<file path="src/rtl/micro_core_param.sv">
// Parametrised accumulator/register-file core with valid/ready instruction, input and output ports.
// An instruction is latched in IDLE and executes in EXEC once its source and destination are available.
module micro_core_param #(
    parameter int DATA_W   = 8,
    parameter int NUM_REGS = 8,
    localparam int SEL_W   = $clog2(NUM_REGS)
) (
    input  logic              clk,
    input  logic              rst_n,
    input  logic              inst_valid,
    output logic              inst_ready,
    input  logic [2:0]        inst_op,
    input  logic [SEL_W-1:0]  inst_dst,
    input  logic [SEL_W-1:0]  inst_src,
    input  logic [DATA_W-1:0] in_data,
    input  logic              in_valid,
    output logic              in_ready,
    output logic [DATA_W-1:0] out_data,
    output logic              out_valid,
    input  logic              out_ready,
    output logic [DATA_W-1:0] acc_out,
    output logic              flag_c,
    output logic              flag_z,
    output logic              busy
);
    typedef enum logic {S_IDLE, S_EXEC} state_e;
    typedef enum logic [2:0] {
        OP_MOV, OP_ADD, OP_SUB, OP_AND, OP_OR, OP_XOR, OP_ADC, OP_NOP
    } op_e;

    state_e             state_q, state_d;
    op_e                ir_op_q, ir_op_d;
    logic [SEL_W-1:0]   ir_dst_q, ir_dst_d, ir_src_q, ir_src_d;
    logic [DATA_W-1:0]  a_q, a_d;
    logic [DATA_W-1:0]  gp_q [2:NUM_REGS-1];
    logic [DATA_W-1:0]  gp_d [2:NUM_REGS-1];
    logic               c_q, c_d, z_q, z_d;
    logic [DATA_W-1:0]  out_data_q, out_data_d;
    logic               out_valid_q, out_valid_d;

    logic               exec, is_nop, src_ok, dst_ok, fire, upd_flags, c_new;
    logic [DATA_W-1:0]  src_val, res;
    logic [DATA_W:0]    sum, diff;

    assign exec    = (state_q == S_EXEC);
    assign is_nop  = (ir_op_q == OP_NOP);
    assign src_ok  = (ir_src_q != '0) | in_valid;
    assign dst_ok  = (ir_dst_q != '0) | !out_valid_q | out_ready;
    // in_ready looks only at IR and the output register, never at in_valid.
    assign in_ready = exec & !is_nop & (ir_src_q == '0) & dst_ok;
    assign fire     = exec & (is_nop | (src_ok & dst_ok));

    // Indices beyond NUM_REGS-1 fall through and read as zero.
    always_comb begin
        src_val = '0;
        if (ir_src_q == SEL_W'(0)) begin
            src_val = in_data;
        end else if (ir_src_q == SEL_W'(1)) begin
            src_val = a_q;
        end else begin
            for (int i = 2; i < NUM_REGS; i++) begin
                if (ir_src_q == SEL_W'(i)) src_val = gp_q[i];
            end
        end
    end

    always_comb begin
        sum       = {1'b0, a_q} + {1'b0, src_val} + {{DATA_W{1'b0}}, (ir_op_q == OP_ADC) & c_q};
        diff      = {1'b0, a_q} - {1'b0, src_val};
        res       = src_val;
        c_new     = c_q;
        upd_flags = 1'b1;
        case (ir_op_q)
            OP_ADD, OP_ADC: {c_new, res} = sum;
            OP_SUB:         {c_new, res} = diff;
            OP_AND:         begin res = a_q & src_val; c_new = 1'b0; end
            OP_OR:          begin res = a_q | src_val; c_new = 1'b0; end
            OP_XOR:         begin res = a_q ^ src_val; c_new = 1'b0; end
            default:        upd_flags = 1'b0;
        endcase
    end

    always_comb begin
        state_d     = state_q;
        ir_op_d     = ir_op_q;
        ir_dst_d    = ir_dst_q;
        ir_src_d    = ir_src_q;
        a_d         = a_q;
        gp_d        = gp_q;
        c_d         = c_q;
        z_d         = z_q;
        out_data_d  = out_data_q;
        out_valid_d = out_valid_q;
        if (out_valid_q && out_ready) out_valid_d = 1'b0;
        case (state_q)
            S_IDLE: begin
                if (inst_valid) begin
                    ir_op_d  = op_e'(inst_op);
                    ir_dst_d = inst_dst;
                    ir_src_d = inst_src;
                    state_d  = S_EXEC;
                end
            end
            default: begin
                if (fire) begin
                    state_d = S_IDLE;
                    if (!is_nop) begin
                        if (upd_flags) begin
                            c_d = c_new;
                            z_d = (res == '0);
                        end
                        // A new write on a handshake edge keeps out_valid high with fresh data.
                        if (ir_dst_q == SEL_W'(0)) begin
                            out_data_d  = res;
                            out_valid_d = 1'b1;
                        end else if (ir_dst_q == SEL_W'(1)) begin
                            a_d = res;
                        end else begin
                            for (int i = 2; i < NUM_REGS; i++) begin
                                if (ir_dst_q == SEL_W'(i)) gp_d[i] = res;
                            end
                        end
                    end
                end
            end
        endcase
    end

    always_ff @(posedge clk or negedge rst_n) begin
        if (!rst_n) begin
            state_q     <= S_IDLE;
            ir_op_q     <= OP_MOV;
            ir_dst_q    <= '0;
            ir_src_q    <= '0;
            a_q         <= '0;
            for (int i = 2; i < NUM_REGS; i++) gp_q[i] <= '0;
            c_q         <= 1'b0;
            z_q         <= 1'b0;
            out_data_q  <= '0;
            out_valid_q <= 1'b0;
        end else begin
            state_q     <= state_d;
            ir_op_q     <= ir_op_d;
            ir_dst_q    <= ir_dst_d;
            ir_src_q    <= ir_src_d;
            a_q         <= a_d;
            for (int i = 2; i < NUM_REGS; i++) gp_q[i] <= gp_d[i];
            c_q         <= c_d;
            z_q         <= z_d;
            out_data_q  <= out_data_d;
            out_valid_q <= out_valid_d;
        end
    end

    assign inst_ready = (state_q == S_IDLE);
    assign busy       = exec;
    assign acc_out    = a_q;
    assign flag_c     = c_q;
    assign flag_z     = z_q;
    assign out_data   = out_data_q;
    assign out_valid  = out_valid_q;
endmodule

</file>
<file path="config.mk">
export PLATFORM = ihp-sg13g2
export DESIGN_NAME = micro_core_param
export DESIGN_NICKNAME = d
export VERILOG_FILES = /design/src/rtl/micro_core_param.sv
export SDC_FILE = /design/constraint.sdc
export NUM_CORES = 1
export LEC_CHECK = 0
export ABC_CLOCK_PERIOD_IN_PS = 3400
export BUFFER_PORTS_ARGS = -buffer_cell sg13g2_buf_1
export CORE_MARGIN = 20
export CORE_UTILIZATION = 60
export CTS_CLUSTER_DIAMETER = 60
export DETAILED_ROUTE_END_ITERATION = 10
export PLACE_DENSITY = 0.81
export SLEW_MARGIN = 5
export SYNTH_ARGS = -nofsm -noshare
export SYNTH_HDL_FRONTEND = slang
export SYNTH_SLANG_ARGS = --single-unit
</file>
<file path="constraint.sdc">
create_clock -name clk -period 3.4 [get_ports clk]
set_input_delay 0.34 -clock clk [delete_from_list [all_inputs] [get_ports clk]]
set_output_delay 0.34 -clock clk [all_outputs]
set_load 0.02 [all_outputs]
</file>
[After elaboration in Yosys (flattened, before gate mapping)]
Index checks and enable logic that the tools add are counted.
Storage, ports and cells
  flip-flop bits (word level): 77
  bits of input ports: 22
  output and inout port bits: 22
  logic and storage cells: 98
Operators by class
  $add $sub $neg: 3
  equality and inequality tests: 21
  multiplexer cells: 19
  bitwise operators: 17
  reduce and logical (&&, ||, !) cells: 23
Operators with widths (number)
  $mux W8: 8
  $pmux W8 S5: 1
  $eq A3 B3 Y1 const B: 12
  $reduce_and A6 Y1: 6
  $eq A3 B2 Y1 const B: 6
  $reduce_and A5 Y1: 2
  $add A8 B8 Y9: 1
  $add A9 B1 Y9: 1
  $eq A3 B1 Y1 const B: 3
  $mux W1: 9
  $reduce_bool A3 Y1: 3
  $sub A8 B8 Y9: 1
  $and A8 B8 Y8: 1
  $logic_not A8 Y1: 1
  $or A8 B8 Y8: 1
  $reduce_and A4 Y1: 2
  $xor A8 B8 Y8: 1
  $and A1 B1 Y1: 6
  $logic_not A3 Y1: 2
  $reduce_or A6 Y1: 1
  $not A1 Y1: 4
  $or A1 B1 Y1: 4
  $pmux W1 S3: 1
  $reduce_or A3 Y1: 1
  4 further kinds: 5

[Depth between registers and ports, before layout]
Gate-level depths: netlist of run 1.
  depth after elaboration: 13
  depth in mapped cells: 16
  depth with buffers taken out: 11

[Worst setup path after synthesis of run 1]
No wires, ideal clock.
  path kind: register -> register
  start: reg ir_src_q[1]
  end: reg z_q (netlist: flag_z)
  library setup time: 117 ps
  arrival: 2089 ps
  required time: 3283 ps
  path slack: 1194 ps
  stages on the path, launching flop included: 15
  path buffers: 3
  clock period less this slack: 2206 ps
  path through: dfrbpq_1 buf_8 mux2_1 mux4_1 buf_8 o21ai_1 buf_4 a21oi_1 o21ai_1 a221oi_1 mux2_1 a21oi_2 nor4_2 and4_1 a21o_1
On the way
  longest elaborated chain between the ends: 13
  elaborated cells on any way between the ends: 30
  those cells by class: add/sub (3); eq/ne (7); mux (9); bitwise (7); reduce/logical (4)
Ends and longest elaborated chain
  start, declared: RTL line 33  | logic [SEL_W-1:0] ir_dst_q, ir_dst_d, ir_src_q, ir_src_d;
  start signal, assigned: RTL line 145  | ir_src_q <= ir_src_d;
  $eq A3 B2 Y1: RTL line 62  | if (ir_src_q == SEL_W'(i)) src_val = gp_q[i];
  $mux W8 (6 in series): RTL line 62
  $mux W8: RTL line 58  | end else if (ir_src_q == SEL_W'(1)) begin
  $mux W8: RTL line 56  | if (ir_src_q == SEL_W'(0)) begin
  $add A8 B8 Y9: RTL line 68  | sum = {1'b0, a_q} + {1'b0, src_val} + {{DATA_W{1'b0}}, (ir_op_q == OP_ADC) & c_q};
  $add A9 B1 Y9: RTL line 68
  $pmux W8 S5: RTL line 73  | case (ir_op_q)
  $logic_not A8 Y1: RTL line 110  | z_d = (res == '0);
  end signal, assigned: RTL line 149  | z_q <= z_d;
  end, declared: RTL line 37  | logic c_q, c_d, z_q, z_d;
Parallel ways exist; a longest one is shown, timed or not.
A chain may end at the register's enable or synchronous reset.

[Worst setup path in the final report of run 1]
  start: reg ir_src_q[1]
  end: reg gp_q[23] (netlist name)
On the way
  longest elaborated chain between the ends: 12
  elaborated cells on any way between the ends: 29
  those cells by class: add/sub (3); eq/ne (7); mux (9); bitwise (7); reduce/logical (3)
Ends and longest elaborated chain
  $eq A3 B2 Y1: RTL line 62
  $mux W8 (6 in series): RTL line 62
  $mux W8: RTL line 58
  $mux W8: RTL line 56
  $add A8 B8 Y9: RTL line 68
  $add A9 B1 Y9: RTL line 68
  $pmux W8 S5: RTL line 73
  end, declared: RTL line 35  | logic [DATA_W-1:0] gp_q [2:NUM_REGS-1];
Parallel ways exist; a longest one is shown, timed or not.

==> flow_metrics.tcl, run 1 <==
set metrics [dict create \
    pin_count_of_the_biggest_net_entering_global_routing 17 \
    max-vdd-ir-drop_mv 6.07 \
    postSynthAreaPerCell_um2 15.7 \
    num_rows 33 \
    global_route.usage.total_pct 10.0 \
    dieArea_um2 28400 \
    number_of_buffers_inserted_by_port_buffering 43 \
    leakage_nw 409 \
    synth.cell_area_um2 9910 \
    clkLatencyLatePin_ns 0.33 \
    number_of_max_fanout_violations_in_the_final_report 1 \
    mostFrequentLayoutCell "buf_1" \
    run_status "finished with violations" \
    wl_per_cell_um 29.4 \
    ctsRootBufferMaster "buf_4" \
    detail_route.drc_violations 0 \
    route.final.wire_length_um 20600 \
    finalMaxSlewViolations 0 \
    cts-hold-fix-buffers 0 \
    place.gp.congestion 0.530 \
    synth_instances 633 \
    first_global_vias 4957 \
    rsz0062_at_grt "false" \
    muxShareOfSynthArea_pct 14.8 \
    via_count 5110 \
    final_min_period_over_clock_period_pct 87.7 \
    synth.ff_latch_count 77 \
    tapcell.inserted 0 \
    synth_compound_gate_area_share_pct 15.3 \
    cts_sinks 77 \
    timing_worst_setup_path_type "reg -> reg" \
    drtPass1Iterations 5 \
    placed_cells 681 \
    kind_of_end_point_of_the_critical_path "register" \
    final_antenna_net_count 0 \
    placement.setup.worst_slack_ns 0.497 \
    violations "fanout limit" \
    clock-skew-final_ns 0.00290 \
    tns_ns 0 \
    startpoint_type_of_the_worst_setup_path "register" \
    share_of_the_synthesized_netlist_area_taken_by_xor_and_xnor_gates_pct 1.03 \
    number_of_distinct_standard_cells_referenced_by_the_synthesized_netlist 37 \
    tightest_slew_ns 0.563 \
    tritoncts "done" \
    route.detailed.vias_per_inst 7.29 \
    postCtsSetupBuffers 0 \
    sequential_fraction_of_the_synthesis_area_pct 38.1 \
    grt.overflow.total 0 \
    synthesis.nets 655 \
    mostFrequentLayoutCells "105 x buf_1, 77 x dfrbpq_1, 60 x o21ai_1, 60 x nor2_1, 60 x mux2_1" \
    setup-violations-final 0 \
    diodes 0 \
    htree_levels 4 \
    total_power_w 0.00451 \
    tritoncts.num_buffers 17 \
    grt_pass1_wl_um 33100 \
    layout-area-overhead-vs-synth_pct 5.44 \
    dp.final_hpwl_um 16000 \
    initial_utilization_pct 62.0 \
    fraction_of_final_layout_cells_with_drive_strength_greater_than_1_pct 4.56 \
    seq_power_share_pct 42.4 \
    power.density_cell_area_nw_per_um2 432 \
    detailedRoute.firstIterationViolations 486 \
    final_cells 701 \
    chipWidth_um 169 \
    core-area_um2 16000 \
    design.portCount 44 \
    clk_pin_slew_ns 0.03 \
    setup_ws_ns 0.420 \
    critPathRequiredTime_ns 3.60 \
    p_int_w 0.00288 \
    min-delay-path-class "in -> reg" \
    final_critical_period_ns 2.98 \
    timing.slew.headroom_pct 77.6 \
    synth_comb_area_leader "simple AND/OR/NAND/NOR gates" \
    max-clock-path-buffers 2 \
    synthSimpleGateAreaFrac_pct 23.0 \
    clock_network_fraction_of_design_power_pct 13.2 \
    power.net_switching_w 0.00163 \
    power.share.switching_pct 36.1 \
    num-nets-final 722 \
    synth.yosys.warnings 1 \
    cts_resized 0 \
    crit_arrival_ns 3.18 \
    timing.final.hold_violations 0 \
    drv.max_cap_violation_count 0 \
    maxClockFrequency_mhz 336 \
    antenna_violations_before_repair 0 \
    power.combinational.fraction_pct 44.4 \
    crit_path_max_fanout 8 \
    floorplan.die.height_um 169 \
]
-- final timing paths --
kind / start / end / slack [ns] / depth (start not counted)
max: ir_src_q[1] / gp_q[23] / 0.42 / 16
min: inst_op[2] / ir_op_q[2] / 0.17 / 3
max reg2reg: ir_src_q[1] / gp_q[23] / 0.42 / 16
min reg2reg: out_data[0] / out_data[0] / 0.29 / 2
max in group asynchronous: rst_n / gp_q[41] / 2.16 / 5
min in group asynchronous: rst_n / gp_q[45] / 0.34 / 1
-- logic make-up (layout without fill, tap and decap cells) --
group                  Yosys count  count (layout)
multiplexers                    70              70
XOR/XNOR                         7               7
AND/OR/NAND/NOR                254             254
buffers and inverters           79             147
AO/OA/AOI/OAI                  146             146
flip-flops                      77              77
-- critical path, cell delays in order, from the launching register on --
cell and delay (ns):
dfrbpq_1 0.28, buf_1 0.20, buf_1 0.22, buf_1 0.21, mux2_1 0.20, mux2_1 0.13, a221oi_1 0.21, buf_1 0.20
nor2_1 0.08, a221oi_1 0.17, inv_1 0.08, or4_1 0.21, a22oi_1 0.09, nor3_1 0.07, a221oi_1 0.18, buf_1 0.22
a21oi_1 0.10
-- Yosys cell counts --
| cell type | n | area (µm²) |
|---|---|---|
| buf_8 | 4 | 94.3 |
| inv_4 | 2 | 21.8 |
| nor4_2 | 1 | 21.8 |
| nor2b_1 | 17 | 154 |
| or2_1 | 11 | 99.8 |
| or4_1 | 4 | 58.1 |
| buf_2 | 7 | 63.5 |
| buf_16 | 3 | 136 |
| nor3_2 | 1 | 16.3 |
| a21oi_1 | 44 | 399 |
| a221oi_1 | 20 | 290 |
| dfrbpq_1 | 77 | 3770 |
| xnor2_1 | 5 | 72.6 |
| nand2b_1 | 12 | 109 |
| or3_1 | 8 | 102 |
| and2_1 | 19 | 172 |
| buf_4 | 4 | 58.1 |
| a21oi_2 | 6 | 87.1 |
| buf_1 | 41 | 298 |
| and4_1 | 6 | 87.1 |
| nor2_1 | 60 | 435 |
| nand2_2 | 1 | 10.9 |
| mux2_1 | 60 | 1090 |
| nor4_1 | 7 | 76.2 |
| inv_1 | 18 | 98.0 |
| nor3_1 | 15 | 136 |
| nand4_1 | 6 | 65.3 |
| nand3b_1 | 6 | 76.2 |
| nor2_2 | 2 | 21.8 |
| and3_1 | 7 | 88.9 |
| a22oi_1 | 5 | 54.2 |
| o21ai_1 | 60 | 544 |
| a21o_1 | 11 | 140 |
| xor2_1 | 2 | 29.0 |
| mux4_1 | 10 | 381 |
| nand2_1 | 52 | 377 |
| nand3_1 | 19 | 172 |
-- state kept, by name, indices dropped and copies added, names as in the netlist --
name       count
ir_src_q       3
ir_dst_q       3
flag_c         1
flag_z         1
busy           1
acc_out        8
out_valid      1
out_data       8
gp_q          48
ir_op_q        3
-- power by group through the flow --
stage	combinational (W)	clock (W)	sequential (W)
detailed placement	0.00196	0	0.00192
finish	0.00200	0.000594	0.00191
CTS	0.00198	0.000597	0.00191
global placement	0.00188	0	0.00191
global route	0.00219	0.000635	0.00194
floorplan	0.00155	0	0.00189
-- metrics by stage --
stage	area [µm²]	hold slack, ns	util, %
after CTS	10400	0.156	65.4
final	10400	0.172	65.4
after detailed placement	10000	0.276	62.8
after global placement	10000	0.274	62.8
after global routing	10400	0.143	65.4
after floorplan	9910	0.261	-
-- routing by layer --
metal,up-vias,wire length (µm),global-route usage [%],part of all wire [%]
Metal4,20,1600,0.790,7.7
Metal5,-,65,0,0.32
Metal1,2444,-,-,-
Metal3,240,8510,14.3,41
Metal2,2406,10400,26.7,51
-- area by class of cell --
class	instances	area, µm²
sequential	77	3770
clock buffer	17	392
timing repair buffer	107	780
inverter	20	120
fill	772	5540
multi-input combinational	477	5370
clock inverter	3	16.3
No activity file was read; power rests on OpenSTA's default activity.
==> run 2, diff against run 1 <==
--- a/config.mk
+++ b/config.mk
@@ -5,13 +5,14 @@
 export SDC_FILE = /design/constraint.sdc
 export NUM_CORES = 1
 export LEC_CHECK = 0
+export ABC_AREA = 1
 export ABC_CLOCK_PERIOD_IN_PS = 3400
 export BUFFER_PORTS_ARGS = -buffer_cell sg13g2_buf_1
 export CORE_MARGIN = 20
 export CORE_UTILIZATION = 60
 export CTS_CLUSTER_DIAMETER = 60
 export DETAILED_ROUTE_END_ITERATION = 10
-export PLACE_DENSITY = 0.81
+export PLACE_DENSITY = 0.82
 export SLEW_MARGIN = 5
 export SYNTH_ARGS = -nofsm -noshare
 export SYNTH_HDL_FRONTEND = slang
==> flow_metrics.tcl, run 2 <==
set metrics [dict create \
    ctsRootBufferMaster "buf_4" \
    power.share.switching_pct 30.0 \
    clock_network_fraction_of_design_power_pct 16.9 \
    layout-area-overhead-vs-synth_pct 6.67 \
    final_cell_area_um2 8790 \
    drv.max_cap_violation_count 0 \
    share_of_the_synthesized_netlist_area_taken_by_xor_and_xnor_gates_pct 0.529 \
    synth.yosys.warnings 1 \
    timing_worst_setup_path_type "reg -> reg" \
    postCtsSetupBuffers 0 \
    run_status "finished with violations" \
    cts_resized 0 \
    antenna_violations_before_repair 0 \
    rsz0062_at_grt "false" \
    synth_comb_area_leader "simple AND/OR/NAND/NOR gates" \
    timing.final.hold_violations 0 \
    max-vdd-ir-drop_mv 9.34 \
    synth.area.top_cells "dfrbpq_1 46%, mux2_1 9.5%, nand2_1 5.1%" \
    pin_count_of_the_biggest_net_entering_global_routing 17 \
    num_rows 30 \
    number_of_max_fanout_violations_in_the_final_report 1 \
    htree_levels 4 \
    detail_route.drc_violations 0 \
    number_of_distinct_standard_cells_referenced_by_the_synthesized_netlist 34 \
    cts_sinks 77 \
    seq_power_share_pct 52.0 \
    number_of_buffers_inserted_by_port_buffering 43 \
    sequential_fraction_of_the_synthesis_area_pct 45.8 \
    diodes 0 \
    critPathRequiredTime_ns 3.61 \
    total_power_w 0.00355 \
    synth_instances 506 \
    min-delay-path-class "in -> reg" \
    grt_pass1_wl_um 24500 \
    final_critical_period_ns 2.50 \
    violations "fanout limit" \
    yosysTopAreaCellShare_pct 45.8 \
    cts-hold-fix-buffers 0 \
    design.portCount 44 \
    num-nets-final 602 \
    wl_per_cell_um 26.3 \
    fraction_of_final_layout_cells_with_drive_strength_greater_than_1_pct 13.6 \
    largest-register "gp_q" \
    synthSimpleGateAreaFrac_pct 23.8 \
    synth_most_common_cell "dfrbpq_1" \
    mostFrequentLayoutCell "dfrbpq_1" \
    tns_ns 0 \
    route.detailed.vias_per_inst 6.59 \
    dieArea_um2 24700 \
    power.density_cell_area_nw_per_um2 404 \
    timing.slew.headroom_pct 63.3 \
    power.net_switching_w 0.00106 \
    largest_reg_flops 48 \
    dp.final_hpwl_um 12000 \
    synth_commonest_cells "77 x dfrbpq_1, 58 x nand2_1, 49 x nor2_1, 43 x mux2_1, 39 x inv_1" \
    synthesis.nets 528 \
    max-clock-path-buffers 2 \
    nFillCells 642 \
    tightest_slew_ns 0.920 \
    core-area_um2 13200 \
    tritoncts "done" \
    place.gp.congestion 0.490 \
    maxClockFrequency_mhz 400 \
    tapcell.inserted 0 \
    grt.overflow.total 0 \
    final_min_period_over_clock_period_pct 73.6 \
    placement.cell_area_um2 8380 \
    first_global_vias 3797 \
    startpoint_type_of_the_worst_setup_path "register" \
    floorplan.die.height_um 157 \
    mostFrequentLayoutCells "77 x dfrbpq_1, 75 x buf_1, 58 x nand2_1" \
    clkLatencyLatePin_ns 0.33 \
    setup-violations-final 0 \
    timing.hold.ws_ns 0.185 \
    chipWidth_um 157 \
    p_int_w 0.00249 \
    clk_pin_slew_ns 0.04 \
    leakage_nw 328 \
    crit_path_max_fanout 8 \
    tritoncts.num_buffers 17 \
    clock-skew-final_ns 0.00521 \
    route.final.wire_length_um 15300 \
    final_antenna_net_count 0 \
    power.combinational.fraction_pct 31.2 \
    initial_utilization_pct 62.3 \
    finalMaxSlewViolations 0 \
    muxShareOfSynthArea_pct 11.2 \
    drtPass1Iterations 4 \
    synth.ff_latch_count 77 \
    global_route.usage.total_pct 8.77 \
    detailedRoute.firstIterationViolations 264 \
    crit_arrival_ns 2.72 \
    synth_top_cell_by_area "dfrbpq_1" \
    postLayoutCoreUtil_pct 66.4 \
    kind_of_end_point_of_the_critical_path "register" \
    synth_compound_gate_area_share_pct 10.2 \
    synth.cell_area_um2 8240 \
    postSynthAreaPerCell_um2 16.3 \
    via_count 3826 \
    dominantRegCellSynth "dfrbpq_1" \
]
## run 2: worst max-delay path, cell delays in order (launching register included)
cell and delay (ns):
dfrbpq_1 0.28, buf_1 0.18, nand2_1 0.11, inv_2 0.07
a22oi_1 0.10, nand4_1 0.32, nand2_2 0.11, nor2b_1 0.21
inv_2 0.07, nand2_2 0.05, nand2_2 0.06, nand2_2 0.04
nand2_2 0.06, nand2_2 0.04, nand2_2 0.05, nand2_2 0.04
nand2_1 0.06, nand2_1 0.06, nand3_1 0.09, nand2_2 0.05
buf_1 0.18, nor3_1 0.09, nor2_1 0.06
## run 2: cell families (layout without fill, tap and decap cells)
logic type | Yosys count | in the layout
and+or+nand+nor | 223 | 223
AOI/OAI and AO/OA | 83 | 83
DFF | 77 | 77
buffers and inverters | 70 | 145
muxes | 50 | 50
xor gates and xnor gates | 3 | 3
## run 2: final timing paths
path / startpoint / to / slack [ns] / cells after the start
worst max-delay path: ir_src_q[2] / acc_out[7] / 0.90 / 22
worst min-delay path: inst_op[1] / ir_op_q[1] / 0.19 / 3
worst max register to register: ir_src_q[2] / acc_out[7] / 0.90 / 22
worst min register to register: out_data[7] / out_data[7] / 0.31 / 2
max in group asynchronous: rst_n / gp_q[32] / 2.18 / 5
min in group asynchronous: rst_n / out_data[4] / 0.24 / 1
## run 2: power groups by stage
stage,combinational (W),sequential [W],clock (W)
5_1_grt,0.00122,0.00187,0.000633
4_1_cts,0.00110,0.00185,0.000602
3_5_place_dp,0.00109,0.00186,0
2_1_floorplan,0.000833,0.00184,0
3_3_place_gp,0.00105,0.00185,0
6_report,0.00111,0.00185,0.000599
## run 2: through the flow
stage / instances / worst slack [ns]
global placement: 561 / 1.07
floorplan: 506 / 1.50
detailed placement: 561 / 0.971
CTS: 581 / 0.966
finish: 581 / 0.897
global route: 581 / 0.666
## run 2: layout make-up
| cell class | instances | area [µm²] | area share, % |
|---|---|---|---|
| Clock inverter | 3 | 16.3 | 0.186 |
| Inverter | 50 | 299 | 3.41 |
| Sequential cell | 77 | 3770 | 42.9 |
| Clock buffer | 17 | 392 | 4.46 |
| Timing Repair Buffer | 75 | 544 | 6.19 |
| Multi-Input combinational cell | 359 | 3760 | 42.8 |
## run 2: routing by layer
| layer | routed length [µm] | GRT usage, % | part of all wire, % |
|---|---|---|---|
| Metal2 | 7820 | 22.6 | 51 |
| Metal3 | 6710 | 13.4 | 44 |
| Metal4 | 735 | 0.132 | 4.8 |
| Metal5 | 4 | 0 | 0.026 |
==> run 3, diff against run 2 <==
--- a/config.mk
+++ b/config.mk
@@ -6,7 +6,7 @@
 export NUM_CORES = 1
 export LEC_CHECK = 0
 export ABC_AREA = 1
-export ABC_CLOCK_PERIOD_IN_PS = 3400
+export ABC_CLOCK_PERIOD_IN_PS = 2600
 export BUFFER_PORTS_ARGS = -buffer_cell sg13g2_buf_1
 export CORE_MARGIN = 20
 export CORE_UTILIZATION = 60
==> constraint.sdc (replaced) <==
create_clock -name clk -period 2.6 [get_ports clk]
set_input_delay 0.26 -clock clk [delete_from_list [all_inputs] [get_ports clk]]
set_output_delay 0.26 -clock clk [all_outputs]
set_load 0.02 [all_outputs]
==> flow_metrics.tcl, run 3 (synthesis results as in run 2) <==
set metrics [dict create \
    setup_ws_ns 0.154 \
    critPathRequiredTime_ns 2.82 \
    placement.setup.worst_slack_ns 0.189 \
    num_rows 30 \
    setup-violations-final 0 \
    tritoncts "done" \
    max-clock-path-buffers 2 \
    tritoncts.num_buffers 17 \
    largest-register "gp_q" \
    pin_count_of_the_biggest_net_entering_global_routing 17 \
    placed_cells 562 \
    via_count 3960 \
    final_cell_area_um2 8880 \
    initial_utilization_pct 62.3 \
    num-nets-final 611 \
    final_critical_period_ns 2.45 \
    critical_path.cell_chain "nor3_2 > buf_1 > a22oi_1 > nand4_1 > nor2_1 > inv_1 > nand2_1 > nand2_2 > nand2_2 > nand2_2 > nand2_2 > nand2_2 > nand2_1 > nand2_1 > nand3_1 > nand2_2 > buf_1 > nor3_1 > nor2_1" \
    rsz0062_at_grt "false" \
    crit_path_max_fanout 8 \
    grt_pass1_wl_um 25400 \
    grt.overflow.total 0 \
    cpMostUsedCell "nand2_2" \
    startpoint_type_of_the_worst_setup_path "register" \
    violations "fanout limit" \
    dieArea_um2 24700 \
    dp.final_hpwl_um 12300 \
    chipWidth_um 157 \
    mostFrequentLayoutCell "buf_1" \
    number_of_max_fanout_violations_in_the_final_report 1 \
    design.portCount 44 \
    tapcell.inserted 0 \
    clk_pin_slew_ns 0.03 \
    drtPass1Iterations 4 \
    wl_metal2_um 8100 \
    global_route.usage.total_pct 9.02 \
    route.final.wire_length_um 15900 \
    detail_route.drc_violations 0 \
    slowest_delay_ns 0.31 \
    place.gp.congestion 0.499 \
    antenna_violations_before_repair 0 \
    diodes 0 \
    min-delay-path-class "in -> reg" \
    maxClockFrequency_mhz 409 \
    tns_ns 0 \
    routed.top_layer "Metal5" \
    core-area_um2 13200 \
    placement.cell_area_um2 8390 \
    leakage_nw 323 \
    timing.final.hold_violations 0 \
    run_status "finished with violations" \
    final_antenna_net_count 0 \
    max-vdd-ir-drop_mv 8.41 \
    layout-area-overhead-vs-synth_pct 7.82 \
    kind_of_end_point_of_the_critical_path "register" \
    wl_per_cell_um 26.9 \
    final_cells 590 \
    tightest_slew_ns 0.597 \
    detailedRoute.firstIterationViolations 268 \
    final_min_period_over_clock_period_pct 94.1 \
    htree_levels 4 \
    clock-skew-final_ns 0.00777 \
    drv.max_cap_violation_count 0 \
    total_power_w 0.00471 \
    largest_reg_flops 48 \
    ctsRootBufferMaster "buf_4" \
    cts_sinks 77 \
    crit_arrival_ns 2.66 \
    power.density_cell_area_nw_per_um2 530 \
    clkLatencyLatePin_ns 0.33 \
    timing_worst_setup_path_type "reg -> reg" \
    fraction_of_final_layout_cells_with_drive_strength_greater_than_1_pct 14.2 \
    route.detailed.vias_per_inst 6.71 \
    timing.slew.headroom_pct 76.2 \
    nFillCells 643 \
    floorplan.die.height_um 157 \
    first_global_vias 3920 \
    number_of_buffers_inserted_by_port_buffering 43 \
    route.metal4.wl_um 1090 \
    dr_wl_metal3_um 6650 \
    cp_slowest_cell "nand4_1" \
    mostFrequentLayoutCells "79 x buf_1, 77 x dfrbpq_1, 58 x nand2_1" \
    finalMaxSlewViolations 0 \
]
## run 3: power breakdown
group	internal, W	switching (W)
Sequential	0.00221	0.000205
Combinational	0.000598	0.000916
Clock	0.000467	0.000312
## run 3: metrics by stage
step | hold slack, ns | utilization (%)
final | 0.104 | 67.2
after global routing | 0.0865 | 67.2
after CTS | 0.0891 | 66.5
after detailed placement | 0.297 | 63.4
after global placement | 0.294 | 63.4
after floorplan | 0.282 | -
## run 3: critical path: cells and delay by family (launching register included)
kind	cells	cell delay [ns]
compound gates	1	0.12
buf+inv	3	0.42
simple gates	15	1.48
flops	1	0.30
## run 3: area by class of cell
| type | instances | area (µm²) | area share, % |
|---|---|---|---|
| multi-input combinational | 359 | 3760 | 42.4 |
| inverter | 50 | 299 | 3.37 |
| clock inverter | 3 | 16.3 | 0.184 |
| clock buffer | 17 | 392 | 4.41 |
| timing repair buffer | 84 | 639 | 7.19 |
| sequential | 77 | 3770 | 42.5 |
## run 3: final timing paths
path,from,to,slack (ns),cells past startpoint
max reg2reg,ir_src_q[0],out_data[7],0.15,19
max in group asynchronous,rst_n,gp_q[19],1.73,4
min,inst_dst[2],ir_dst_q[2],0.10,3
min in group asynchronous,rst_n,out_data[4],0.20,1
max,ir_src_q[0],out_data[7],0.15,19
min reg2reg,gp_q[18],gp_q[18],0.31,2
## run 3: metal layers
| metal | GRT usage [%] | vias to the layer above |
|---|---|---|
| Metal5 | 0 | - |
| Metal4 | 0.526 | 2 |
| Metal3 | 13.2 | 223 |
| Metal2 | 23.7 | 1793 |
| Metal1 | - | 1942 |
## run 3: repair_timing
| item | in CTS | in global routing |
|---|---|---|
| setup buffers | 0 | 8 |
| endpoints found under the setup margin | 0 | 16 |
| hold buffers | 0 | 0 |
| resized for setup | 0 | 1 |
